===== config.mk =====
export PLATFORM = ihp-sg13g2
export DESIGN_NAME = frame_deserializer
export DESIGN_NICKNAME = d
export VERILOG_FILES = /design/src/rtl/frame_deserializer.sv
export SDC_FILE = /design/constraint.sdc
export NUM_CORES = 1
export LEC_CHECK = 0
export ABC_AREA = 1
export BUFFER_PORTS_ARGS = -buffer_cell sg13g2_buf_2
export CAP_MARGIN = 20
export CORE_MARGIN = 20
export CORE_UTILIZATION = 35
export CTS_CLUSTER_DIAMETER = 120
export DETAILED_ROUTE_END_ITERATION = 10
export GPL_TIMING_DRIVEN = 0
export MAX_ROUTING_LAYER = Metal4
export PLACE_DENSITY = 0.5
export SYNTH_ARGS = -nofsm -noshare
export SYNTH_HDL_FRONTEND = slang
export SYNTH_SLANG_ARGS = --single-unit

===== constraint.sdc =====
create_clock -name clk -period 1.5 [get_ports clk]
set_input_delay 0.225 -clock clk [delete_from_list [all_inputs] [get_ports clk]]
set_output_delay 0.225 -clock clk [all_outputs]
set_load 0.03 [all_outputs]

===== src/rtl/frame_deserializer.sv =====
// frame_deserializer
// Receive-side byte aligner and framer for the 2-bit-per-clock LVDS stream.
// Hunts for SYNC_BYTE at pair granularity, locks byte alignment, checks the
// HEADER (channel 0..2), and emits PAYLOAD_LEN payload bytes tagged with
// sof/eof. Alignment is kept across frames until MISS_LIMIT consecutive sync
// slots are missed.
// Optional feature macro: FRAME_CHECK_EN adds a trailing XOR check byte per
// frame and drives chk_err; without it chk_err is tied to 0.
module frame_deserializer #(
  parameter logic [7:0]  SYNC_BYTE   = 8'hA5,
  parameter int unsigned PAYLOAD_LEN = 4,
  parameter int unsigned MISS_LIMIT  = 3
) (
  input  logic       clk,
  input  logic       arst,
  input  logic [1:0] input_data,
  output logic [7:0] output_data,
  output logic       output_valid,
  output logic [1:0] channel,
  output logic       sof,
  output logic       eof,
  output logic       locked,
  output logic       hdr_err,
  output logic       chk_err
);

  typedef enum logic [2:0] {
    ST_HUNT        = 3'd0,
    ST_HEADER      = 3'd1,
    ST_PAYLOAD     = 3'd2,
`ifdef FRAME_CHECK_EN
    ST_CHECK       = 3'd3,
`endif
    ST_EXPECT_SYNC = 3'd4
  } state_t;

  state_t     state_q, state_d;

  // Only the six most recent bits are ever read: the byte being completed on
  // this edge is always next_byte, which includes the incoming pair.
  logic [5:0] sr;
  logic [7:0] next_byte;
  logic [1:0] pair_cnt;
  logic [7:0] byte_cnt;
  logic [3:0] miss_cnt;

  logic byte_done, sync_hit, hdr_ok, last_payload, miss_hit;
  logic lock_set, lock_clr, hdr_good, hdr_bad, emit_byte, miss_inc, miss_clr;

`ifdef FRAME_CHECK_EN
  logic [7:0] chk_acc;
  logic       chk_bad;
`endif

  assign next_byte    = {sr, input_data};
  assign byte_done    = (state_q != ST_HUNT) && (pair_cnt == 2'd3);
  assign sync_hit     = (next_byte == SYNC_BYTE);
  assign hdr_ok       = (next_byte[7:2] == 6'd0) && (next_byte[1:0] != 2'd3);
  assign last_payload = (byte_cnt == 8'(PAYLOAD_LEN - 1));
  assign miss_hit     = ((miss_cnt + 4'd1) == 4'(MISS_LIMIT));

  // State register.
  // NOTE: sequential state uses non-blocking assignments so every register
  // updates from pre-edge values regardless of block ordering.
  always_ff @(posedge clk or posedge arst) begin
    if (arst) state_q <= ST_HUNT;
    else      state_q <= state_d;
  end

  // Next-state decode: HUNT searches every edge, all other states act only
  // when a locked byte completes.
  // NOTE: every always_comb output is given a default first so no path leaves
  // it unassigned, which would otherwise infer a latch.
  always_comb begin
    state_d = state_q;
    unique case (state_q)
      ST_HUNT:    if (sync_hit) state_d = ST_HEADER;
      ST_HEADER:  if (byte_done) state_d = hdr_ok ? ST_PAYLOAD : ST_EXPECT_SYNC;
      ST_PAYLOAD: begin
        if (byte_done && last_payload) begin
`ifdef FRAME_CHECK_EN
          state_d = ST_CHECK;
`else
          state_d = ST_EXPECT_SYNC;
`endif
        end
      end
`ifdef FRAME_CHECK_EN
      ST_CHECK:   if (byte_done) state_d = ST_EXPECT_SYNC;
`endif
      ST_EXPECT_SYNC: begin
        if (byte_done) begin
          if (sync_hit)      state_d = ST_HEADER;
          else if (miss_hit) state_d = ST_HUNT;
        end
      end
      default:    state_d = ST_HUNT;
    endcase
  end

  // Output decode: per-edge strobes consumed by the datapath registers.
  always_comb begin
    lock_set  = 1'b0;
    lock_clr  = 1'b0;
    hdr_good  = 1'b0;
    hdr_bad   = 1'b0;
    emit_byte = 1'b0;
    miss_inc  = 1'b0;
    miss_clr  = 1'b0;
`ifdef FRAME_CHECK_EN
    chk_bad   = 1'b0;
`endif
    unique case (state_q)
      ST_HUNT:    lock_set = sync_hit;
      ST_HEADER: begin
        hdr_good = byte_done && hdr_ok;
        hdr_bad  = byte_done && !hdr_ok;
      end
      ST_PAYLOAD: emit_byte = byte_done;
`ifdef FRAME_CHECK_EN
      ST_CHECK:   chk_bad = byte_done && (next_byte != chk_acc);
`endif
      ST_EXPECT_SYNC: begin
        miss_clr = byte_done && sync_hit;
        miss_inc = byte_done && !sync_hit;
        lock_clr = byte_done && !sync_hit && miss_hit;
      end
      default: ;
    endcase
  end

  // Datapath: shift register, counters and registered outputs.
  always_ff @(posedge clk or posedge arst) begin
    if (arst) begin
      sr           <= '0;
      pair_cnt     <= '0;
      byte_cnt     <= '0;
      miss_cnt     <= '0;
      output_data  <= '0;
      output_valid <= 1'b0;
      channel      <= '0;
      sof          <= 1'b0;
      eof          <= 1'b0;
      locked       <= 1'b0;
      hdr_err      <= 1'b0;
    end else begin
      sr <= next_byte[5:0];

      // Pair counter restarts on the sync edge so the header completes 4 edges later.
      if (lock_set)                pair_cnt <= '0;
      else if (state_q != ST_HUNT) pair_cnt <= pair_cnt + 2'd1;

      if (hdr_good)       byte_cnt <= '0;
      else if (emit_byte) byte_cnt <= byte_cnt + 8'd1;

      if (lock_set || miss_clr) miss_cnt <= '0;
      else if (miss_inc)        miss_cnt <= miss_cnt + 4'd1;

      output_valid <= emit_byte;
      sof          <= emit_byte && (byte_cnt == 8'd0);
      eof          <= emit_byte && last_payload;
      hdr_err      <= hdr_bad;

      if (emit_byte) output_data <= next_byte;
      if (hdr_good)  channel     <= next_byte[1:0];

      if (lock_set)      locked <= 1'b1;
      else if (lock_clr) locked <= 1'b0;
    end
  end

`ifdef FRAME_CHECK_EN
  // Running XOR of the payload and the registered check-mismatch pulse.
  always_ff @(posedge clk or posedge arst) begin
    if (arst) begin
      chk_acc <= '0;
      chk_err <= 1'b0;
    end else begin
      if (hdr_good)       chk_acc <= '0;
      else if (emit_byte) chk_acc <= chk_acc ^ next_byte;
      chk_err <= chk_bad;
    end
  end
`else
  assign chk_err = 1'b0;
`endif

endmodule

# Word-level counts from Yosys, hierarchy flattened
# Index checks and enable logic that the tools add are counted.
[op_classes]
n_reduce_logical = 22
n_mux = 23
n_eq_ne = 13
addsub = 3
[ops]
columns = ["op", "count"]
rows = [
  ["two-way mux 3 bit", 7],
  ["two-way mux 8 bit", 2],
  ["case mux 3 bit (4 select lines)", 1],
  ["logical AND 1 bit", 10],
  ["inequality test 2 bit, second input constant", 5],
  ["two-way mux 1 bit", 9],
  ["adder 8 x 1 -> 8 bit, second input constant", 1],
  ["equality test 8 x 2 -> 1 bit, second input constant", 1],
  ["equality test 8 bit, second input constant", 1],
  ["logical NOT 8 bit", 1],
  ["two-way mux 4 bit", 2],
  ["nonzero test 2 bit", 4],
  ["logical NOT 6 bit", 1],
  ["AND reduction 5 bit", 1],
  ["adder 4 x 1 -> 4 bit, second input constant", 1],
  ["equality test 4 x 2 -> 1 bit, second input constant", 1],
  ["two-way mux 2 bit", 2],
  ["equality test 3 x 1 -> 1 bit, second input constant", 1],
  ["equality test 3 x 2 -> 1 bit, second input constant", 1],
  ["equality test 3 bit, second input constant", 1],
  ["logical NOT 3 bit", 1],
  ["inequality test 3 bit, second input constant", 1],
  ["nonzero test 3 bit", 1],
  ["adder 2 x 1 -> 2 bit, second input constant", 1],
  ["other kinds (3)", 4],
]
[word_totals]
register_bits = 38
word_cells = 73
input_bits = 4
out_inout_bits = 16

# Longest topological paths before layout
# Gate-level depths: netlist of the first run.
[depth]
word_depth = 7
depth_mapped = 10
ltp_nobuf = 10

# Worst setup path after synthesis of the first run
# Ideal clock, no wire load.
[synth_path]
kind = "register -> register"
from = "register state_q[1]"
to = "register byte_cnt[7]"
setup_slack_ps = 564
synth_period_minus_slack_ps = 936
t_required_ps = 1381
t_arrival_ps = 817
setup_time_ps = 119
n_path_buf = 1
stages_incl_launch_ff = 8
path_cell_list = "dfrbpq_1 inv_4 nor3_2 nand2_2 buf_4 nor3_1 nand2_1 nor2b_1"
[synth_via]
elab_chain_cells = 5
word_cells_on_any_way = 9
cone_classes = "eq/ne: 2; mux: 3; reduce/logical: 4"
[synth_rtl]
columns = ["item", "line", "rtl"]
rows = [
  ["from (decl)", "37", "state_t state_q, state_d;"],
  ["from (signal assigned)", "67", "else state_q <= state_d;"],
  ["nonzero test 3 bit", "56", "assign byte_done = (state_q != ST_HUNT) && (pair_cnt == 2'd3);"],
  ["logical AND 1 bit", "56", ""],
  ["logical AND 1 bit", "116", "hdr_good = byte_done && hdr_ok;"],
  ["two-way mux 1 bit", "113", "unique case (state_q)"],
  ["two-way mux 8 bit or nonzero test 2 bit (tied branches)", "n/a", ""],
  ["to (signal assigned)", "154", "else if (emit_byte) byte_cnt <= byte_cnt + 8'd1;"],
  ["to (decl)", "44", "logic [7:0] byte_cnt;"],
]
# Parallel ways exist; a longest one is shown, timed or not.
# A chain may end at the register's enable or synchronous reset.

# Final worst setup path of the first run
[layout_path]
from = "register state_q[1]"
to = "register sof"
[layout_via]
elab_chain_cells = 4
word_cells_on_any_way = 5
cone_classes = "eq/ne: 1; mux: 1; reduce/logical: 3"
[layout_rtl]
columns = ["item", "line", "rtl"]
rows = [
  ["nonzero test 3 bit", "56", ""],
  ["logical AND 1 bit", "56", ""],
  ["two-way mux 1 bit (*)", "113", ""],
  ["logical AND 1 bit (*)", "160", "sof <= emit_byte && (byte_cnt == 8'd0);"],
  ["to (signal assigned)", "160", ""],
  ["to (decl)", "20", "output logic sof,"],
]
# Every way passes the cells marked *; elsewhere a longest branch is shown, timed or not.

==> reports/results.tsv, run 1 <==
metric	value	unit
Vias	1286	
vias per cell	5.62	
top post-synthesis cells by area	dfrbpq_1 (59%), nand2_1 (7.1%), nor2_1 (4.6%)	
TritonCTS clock tree	done	
Reg2Reg Depth	8	
Post-Synthesis Cell Area	3170	um2
share of cells above drive strength 1	0.231	
All-Layer GR Usage	0.0577	
min cycle time layout	1.34	ns
sequential area share after synthesis	0.587	
Root Buffer	buf_4	
chip height	135	um
Total Wirelength	4960	um
Yosys Warn Count	1	
Final GP Congestion	0.564	
LEAKAGE	330	nW
cells after synthesis	191	
ANT cells	0	
area grow syn2layout	11.7	%
Worst Path Required	1.58	ns
Hold Fails Final Rpt	0	
sequential power share	0.686	
final slew viol count	0	
post-CTS sizing	0	
Setup Viol. Count Final	0	
number of buffers created by CTS	9	
status	finished clean	
most frequent cells in the layout	dfrbpq_1 (38), nand2_1 (31), inv_1 (27)	
commonest non-fill, non-tap cell in the layout	dfrbpq_1	
CP Max Fanout	8	
I/O pins	20	
Mapped Avg Cell Area	16.6	um2
vias in the first global route	1393	
RR Startpoint	state_q[1]	
max_slew headroom	0.906	
DPL Wire Length	3850	um
hold_buf cts	0	
Switch Pwr	423	uW
chip width	135	um
Syn Nets	195	
clock power share	0.206	
max-fanout violation count	0	
nets@finish	233	
Final Total Pwr	2.19	mW
clock latency on the worst-skew pair	0.22	ns
pwr/cell area	619	nW/um2
DR WL/cell	21.7	um
switching portion of total power	0.193	
post-synth top area share	0.587	
Critical Path Source	state_q[1]	
largest net degree at the start of global routing	9	
# Taps	0	
Sinks on Clock Net	38	
first-pass GRT wire length	8100	um
type of destination of the critical path	flip-flop	
H-Tree Depth	3	
# rows	24	
leading area contributor after synthesis	dfrbpq_1	
Combinational Power Share	0.108	
Final ANT Viol Nets	0	
core box area	8620	um2
Startpoint Class	flip-flop	
Max Buffers Root-to-Sink	2	
hold-critical path depth	1	
final cycle utilization of the critical path	0.895	
setup TNS	0	ns
Yosys reg bits	38	
FF-to-FF setup slack	0.16	ns
worst hold path class	in -> reg	
gr ovfl total	0	
DR pass1 iterations	4	
Final Skew	0.00235	ns
die area	18300	um2
starting density of the core	0.368	
DRC	0	
Hold Startpoint	input_data[1]	
actual slew at the worst max-slew pin	0.235	ns
postcts setup bufs	0	
PortBufs	18	
Synth cell types	26	
initial antenna violation count	0	
critical path class	reg -> reg	
Iteration-0 DRC Markers	47	
clock edge transition at the registers on the reported setup and hold paths	0.04	ns
Peak Freq	745	MHz
VDD IR max	3.56	mV
internal power	1.77	mW
RSZ-0062 raised after global routing	no	
max-cap violations	0	
CP arrival	1.42	ns
[sequential cells by signal, indices dropped and copies added (netlist names)]
name,flops
locked,1
sr,6
sof,1
state_q,3
output_data,8
pair_cnt,2
channel,2
output_valid,1
hdr_err,1
eof,1
byte_cnt,8
miss_cnt,4
[cell type report]
| class | instances | area (um2) |
|---|---|---|
| Clock inverter | 2 | 10.9 |
| Buffer | 3 | 30.8 |
| Sequential cell | 38 | 1860 |
| Fill cell | 546 | 5080 |
| Clock buffer | 9 | 131 |
| Timing Repair Buffer | 27 | 229 |
| Multi-Input combinational cell | 116 | 1070 |
| Inverter | 33 | 201 |
| Tie cell | 1 | 7.26 |
[worst paths after layout]
check | end
setup / recovery | sof
hold / removal | sr[1]
setup reg to reg | sof
hold reg to reg | sr[4]
max in group asynchronous | output_valid
min in group asynchronous | output_data[7]
[power by group through the flow]
stage          sequential, mW  combinational [mW]  clock (mW)
6_report                 1.50               0.236       0.452
5_1_grt                  1.51               0.269       0.516
4_1_cts                  1.50               0.238       0.471
3_5_place_dp             1.52               0.235           0
3_3_place_gp             1.52               0.227           0
2_1_floorplan            1.52               0.183           0
[cells by family (layout without fill, tap and decap cells)]
group / count (synthesis) / after routing / share of synthesized area
flip-flops: 38 / 38 / 0.587
AO/OA/AOI/OAI: 22 / 22 / 0.0657
other: 1 / 1 / 0.00229
multiplexers: 2 / 2 / 0.0114
buffers and inverters: 36 / 74 / 0.0732
XOR/XNOR: 2 / 2 / 0.00915
AND/OR/NAND/NOR: 90 / 90 / 0.252
[critical path, stage by stage, from the launching register on]
cell and delay, ns:
dfrbpq_1 0.25, inv_4 0.04, nor3_2 0.12, nand2_2 0.09
buf_4 0.10, buf_1 0.18, buf_2 0.14, buf_1 0.15
nor4_1 0.13
[metal layers]
metal	routed length, um	track usage	vias to the layer above
Metal1	-	-	709
Metal2	2730	0.108	571
Metal3	2190	0.0633	6
Metal4	38	0	0
Metal5	0	-	-
[synthesized netlist by cell type]
cell and number:
buf_2 1, o21ai_1 13, nor2b_1 3, a22oi_1 2
nand3_1 11, buf_4 1, nor3_2 7, tielo 1
xnor2_1 2, nand2b_1 2, nand2_2 4, nand2b_2 2
nor2_1 20, dfrbpq_1 38, inv_2 6, mux2_1 2
nor3_1 6, inv_4 2, inv_1 25, nor4_1 1
and2_1 1, nand2_1 31, buf_1 1, nor2_2 2
a21oi_2 1, a21oi_1 6
[through the flow]
stage	instances	area (um2)	util	hold slack [ns]	setup slack, ns
floorplan	191	3170	-	0.202	0.406
global placement	209	3340	0.387	0.206	0.0704
detailed placement	218	3400	0.395	0.206	0.150
CTS	229	3540	0.411	0.0896	0.131
global route	229	3540	0.411	0.0736	0.0330
finish	229	3540	0.411	0.102	0.157
No activity file was read; power rests on OpenSTA's default activity.
==> inputs of run 2 (changes only) <==
- BUFFER_PORTS_ARGS: -buffer_cell sg13g2_buf_2 -> unset
- DONT_BUFFER_PORTS: unset -> 1
- PLACE_DENSITY: 0.5 -> 0.48
- REMOVE_ABC_BUFFERS: unset -> 1
==> run 2 against run 1 <==
  * First-iteration DRC count rose by 64%
  * Hold slack got worse by 0.074 ns
  * Sequential power barely moved
==> reports/results.tsv, run 2 (synthesis results as in run 1) <==
metric	value	unit
delay-heaviest family, CP	simple AND/OR/NAND/NOR gates	
Total Wirelength	4870	um
actual slew at the worst max-slew pin	0.246	ns
FF/Latch Area	1860	um2
RSZ-0062 raised after global routing	no	
Hold Fails Final Rpt	0	
critical path class	reg -> reg	
PortBufs	0	
slowest CP cell	dfrbpq_1	
Critical Path Sink	byte_cnt[6]	
Sinks on Clock Net	38	
share of cells above drive strength 1	0.162	
max_slew headroom	0.902	
VDD IR max	3.67	mV
most frequent cells in the layout	dfrbpq_1 (38), nand2_1 (31), inv_1 (27)	
nets@finish	214	
gr ovfl total	0	
Iteration-0 DRC Markers	77	
Worst Path Required	1.60	ns
worst hold path class	in -> reg	
I/O pins	20	
Setup Viol. Count Final	0	
initial antenna violation count	0	
chip height	135	um
Vias	1225	
R2R Path End	byte_cnt[6]	
TritonCTS clock tree	done	
vias in the first global route	1252	
DR pass1 iterations	4	
ANT cells	0	
Final Skew	0.00522	ns
type of destination of the critical path	flip-flop	
max-cap violations	0	
number of buffers created by CTS	9	
clock edge transition at the registers on the reported setup and hold paths	0.04	ns
max-fanout violation count	0	
LEAKAGE	341	nW
final slew viol count	0	
pwr/cell area	650	nW/um2
Levels on crit path	9	
Final WS setup	0.162	ns
status	finished clean	
setup TNS	0	ns
starting density of the core	0.368	
CP Max Fanout	8	
Fill cells	551	
FF-to-FF setup slack	0.16	ns
Reg2Reg Depth	9	
All-Layer GR Usage	0.0568	
multi-input logic area	1070	um2
clock latency on the worst-skew pair	0.22	ns
CP Buf/Inv Count	3	
vias per cell	5.83	
min cycle time layout	1.34	ns
chip width	135	um
Max Buffers Root-to-Sink	2	
Crit path top cell by count	nor3_2	
Critical Path Source	state_q[1]	
Root Buffer	buf_4	
commonest non-fill, non-tap cell in the layout	dfrbpq_1	
DR WL/cell	23.2	um
Startpoint Class	flip-flop	
Peak Freq	747	MHz
die area	18300	um2
Final GP Congestion	0.553	
dpl ws	0.0898	ns
critical-path cell list	inv_4 > nor3_2 > nand2_2 > buf_1 > buf_2 > nor2_2 > nand3_1 > and2_1 > nor3_2	
DRC	0	
core box area	8620	um2
hold_buf cts	0	
CP arrival	1.44	ns
Top Registers	byte_cnt x8, output_data x8, sr x6	
H-Tree Depth	3	
area grow syn2layout	6.06	%
Final ANT Viol Nets	0	
# Taps	0	
# rows	24	
max incr delay on CP	0.25	ns
final cycle utilization of the critical path	0.892	
RR Startpoint	state_q[1]	
first-pass GRT wire length	7840	um
DPL Wire Length	3750	um
largest net degree at the start of global routing	9	
[run 2: layout make-up]
type	count	area share
inverter	33	0.0598
sequential	38	0.553
timing repair buffer	11	0.0243
clock buffer	9	0.0388
multi-input combinational	116	0.319
tie	1	0.00216
clock inverter	2	0.00323
[run 2: through the flow]
step	cells	total power, mW	hold slack, ns	instance area (um2)	util
floorplan	188	1.70	0.202	3140	-
global placement	188	1.74	0.204	3140	0.364
detailed placement	199	1.75	0.204	3220	0.374
CTS	210	2.20	0.0140	3360	0.390
global route	210	2.28	0.00198	3370	0.390
finish	210	2.19	0.0280	3370	0.390
[run 2: per-layer routing]
metal	track usage	vias up	part of all wire	routed length [um]
Metal1	-	668	-	-
Metal2	0.107	550	0.56	2750
Metal5	-	-	0	0
Metal4	0	0	0.0051	25
Metal3	0.0615	7	0.43	2090
[run 2: worst min-delay path by stage]
stage	cells after the start	slack (ns)	endpoint	startpoint
final	0	0.03	sr[1]	input_data[1]
after global routing	0	0.002	sr[1]	input_data[1]
after CTS	0	0.01	sr[1]	input_data[1]
after detailed placement	0	0.20	sr[4]	sr[2]
after global placement	0	0.20	sr[4]	sr[2]
after floorplan	0	0.20	sr[3]	sr[1]
[run 2: timing repair]
item,4_1_cts,5_1_grt
setup buffers,0,0
endpoints found under the setup margin,0,3
gates resized for setup,0,1
[run 2: power by group]
group	internal, mW	switching [mW]	total (mW)
combinational	0.0827	0.142	0.224
sequential	1.46	0.0548	1.51
clock	0.224	0.226	0.450
total	1.76	0.422	2.19
==> inputs of run 3 (changes only) <==
- PLACE_DENSITY: 0.48 -> unset
- PLACE_DENSITY_LB_ADDON: unset -> 0.1
==> run 3 against run 2 <==
  * Largest cell class unchanged
  * Critical path type unchanged
  * Highest routed layer unchanged
  * Utilization is 0.084 points higher
  * Sequential share of layout area is 0.12 points lower
  * First-iteration DRC count is 56% lower
==> reports/results.tsv, run 3 (synthesis results as in run 1) <==
metric	value	unit
status	finished clean	
number of buffers created by CTS	9	
RSZ-0062 raised after global routing	no	
switching portion of total power	0.193	
first-pass GRT wire length	8040	um
share of cells above drive strength 1	0.157	
actual slew at the worst max-slew pin	0.268	ns
Peak Freq	781	MHz
final cycle utilization of the critical path	0.854	
Final GP Congestion	0.564	
DR WL/cell	23.7	um
TritonCTS clock tree	done	
I/O pins	20	
Switch Pwr	422	uW
routed wl Metal4	36	um
Combinational Power Share	0.102	
Startpoint Class	flip-flop	
DRC	0	
delay-heaviest family, CP	simple AND/OR/NAND/NOR gates	
pwr/cell area	648	nW/um2
largest net degree at the start of global routing	9	
VDD IR max	2.87	mV
chip width	135	um
vias per cell	5.90	
post-CTS sizing	0	
Root Buffer	buf_4	
ANT cells	0	
CP arrival	1.38	ns
commonest non-fill, non-tap cell in the layout	dfrbpq_1	
clock power share	0.208	
slowest CP cell	dfrbpq_1	
clock latency on the worst-skew pair	0.23	ns
top layer in use	Metal4	
Final ANT Viol Nets	0	
DR pass1 iterations	4	
# rows	24	
initial antenna violation count	0	
starting density of the core	0.368	
Max Buffers Root-to-Sink	2	
Crit path top cell by count	nor3_2	
postcts setup bufs	0	
Hold Fails Final Rpt	0	
CP Max Fanout	8	
max_slew headroom	0.893	
Iteration-0 DRC Markers	34	
vias in the first global route	1313	
most frequent cells in the layout	dfrbpq_1 (38), nand2_1 (31), inv_1 (27)	
Final Skew	0.00507	ns
worst hold path class	in -> reg	
clock edge transition at the registers on the reported setup and hold paths	0.04	ns
Final Total Pwr	2.19	mW
Setup Viol. Count Final	0	
chip height	135	um
core box area	8620	um2
Worst Path Required	1.60	ns
Vias	1240	
Sinks on Clock Net	38	
internal power	1.76	mW
type of destination of the critical path	flip-flop	
LEAKAGE	344	nW
sequential power share	0.690	
die area	18300	um2
min cycle time layout	1.28	ns
area grow syn2layout	6.29	%
All-Layer GR Usage	0.0579	
final slew viol count	0	
WL Metal2	2890	um
nets@finish	214	
H-Tree Depth	3	
critical-path cell list	inv_4 > nor3_2 > nand2_2 > buf_1 > nor2_2 > nand3_1 > and2_1 > nor3_2	
CP Buf/Inv Count	2	
# Taps	0	
critical path class	reg -> reg	
max incr delay on CP	0.25	ns
max-cap violations	0	
hold_buf cts	0	
Total Wirelength	4970	um
max-fanout violation count	0	
setup TNS	0	ns
gr ovfl total	0	
routed wl Metal3	2040	um
Top Registers	byte_cnt x8, output_data x8, sr x6	
DPL Wire Length	3750	um
PortBufs	0	
==> run 3: stage by stage <==
| stage | utilization | instance area [um2] | worst slack, ns | std cells | hold WS [ns] |
|---|---|---|---|---|---|
| 2_1_floorplan | - | 3140 | 0.361 | 188 | 0.202 |
| 3_3_place_gp | 0.364 | 3140 | 0.122 | 188 | 0.208 |
| 3_5_place_dp | 0.373 | 3220 | 0.215 | 198 | 0.205 |
| 4_1_cts | 0.389 | 3360 | 0.194 | 209 | 0.0111 |
| 5_1_grt | 0.391 | 3370 | 0.0444 | 210 | 0.000462 |
| 6_report | 0.391 | 3370 | 0.219 | 210 | 0.0260 |
==> run 3: power groups by stage <==
stage	registers, mW	logic [mW]	clock network [mW]
CTS	1.51	0.224	0.474
finish	1.51	0.223	0.454
floorplan	1.52	0.182	0
global route	1.52	0.259	0.508
detailed placement	1.53	0.223	0
global placement	1.53	0.215	0
==> run 3: path summary, 6_finish.rpt <==
| kind | slack [ns] | depth (start not counted) | from | end |
|---|---|---|---|---|
| max | 0.22 | 8 | state_q[1] | byte_cnt[6] |
| min | 0.03 | 0 | input_data[0] | sr[0] |
| max reg2reg | 0.22 | 8 | state_q[1] | byte_cnt[6] |
| min reg2reg | 0.22 | 0 | sr[2] | sr[4] |
| max in group asynchronous | 0.54 | 4 | arst | sr[4] |
| min in group asynchronous | 0.38 | 2 | arst | state_q[1] |
==> run 3: area by class of cell <==
| cell class | count | area, um2 |
|---|---|---|
| clock inverters | 2 | 10.9 |
| inverters | 33 | 201 |
| repair buffers | 11 | 88.9 |
| tie cells | 1 | 7.26 |
| flip-flops and latches | 38 | 1860 |
| clock buffers | 9 | 131 |
| multi-input cells | 116 | 1070 |
| fillers | 535 | 5250 |
==> run 3: metal layers <==
layer	track usage	vias up
Metal1	-	671
Metal2	0.111	561
Metal3	0.0615	8
Metal4	0	0
Metal5	-	-
==> run 3: worst reg2reg max path: stages, from the launching register on <==
cell	delay, ns
dfrbpq_1	0.25
inv_4	0.04
nor3_2	0.12
nand2_2	0.10
buf_1	0.18
nor2_2	0.15
nand3_1	0.14
and2_1	0.11
nor3_2	0.06
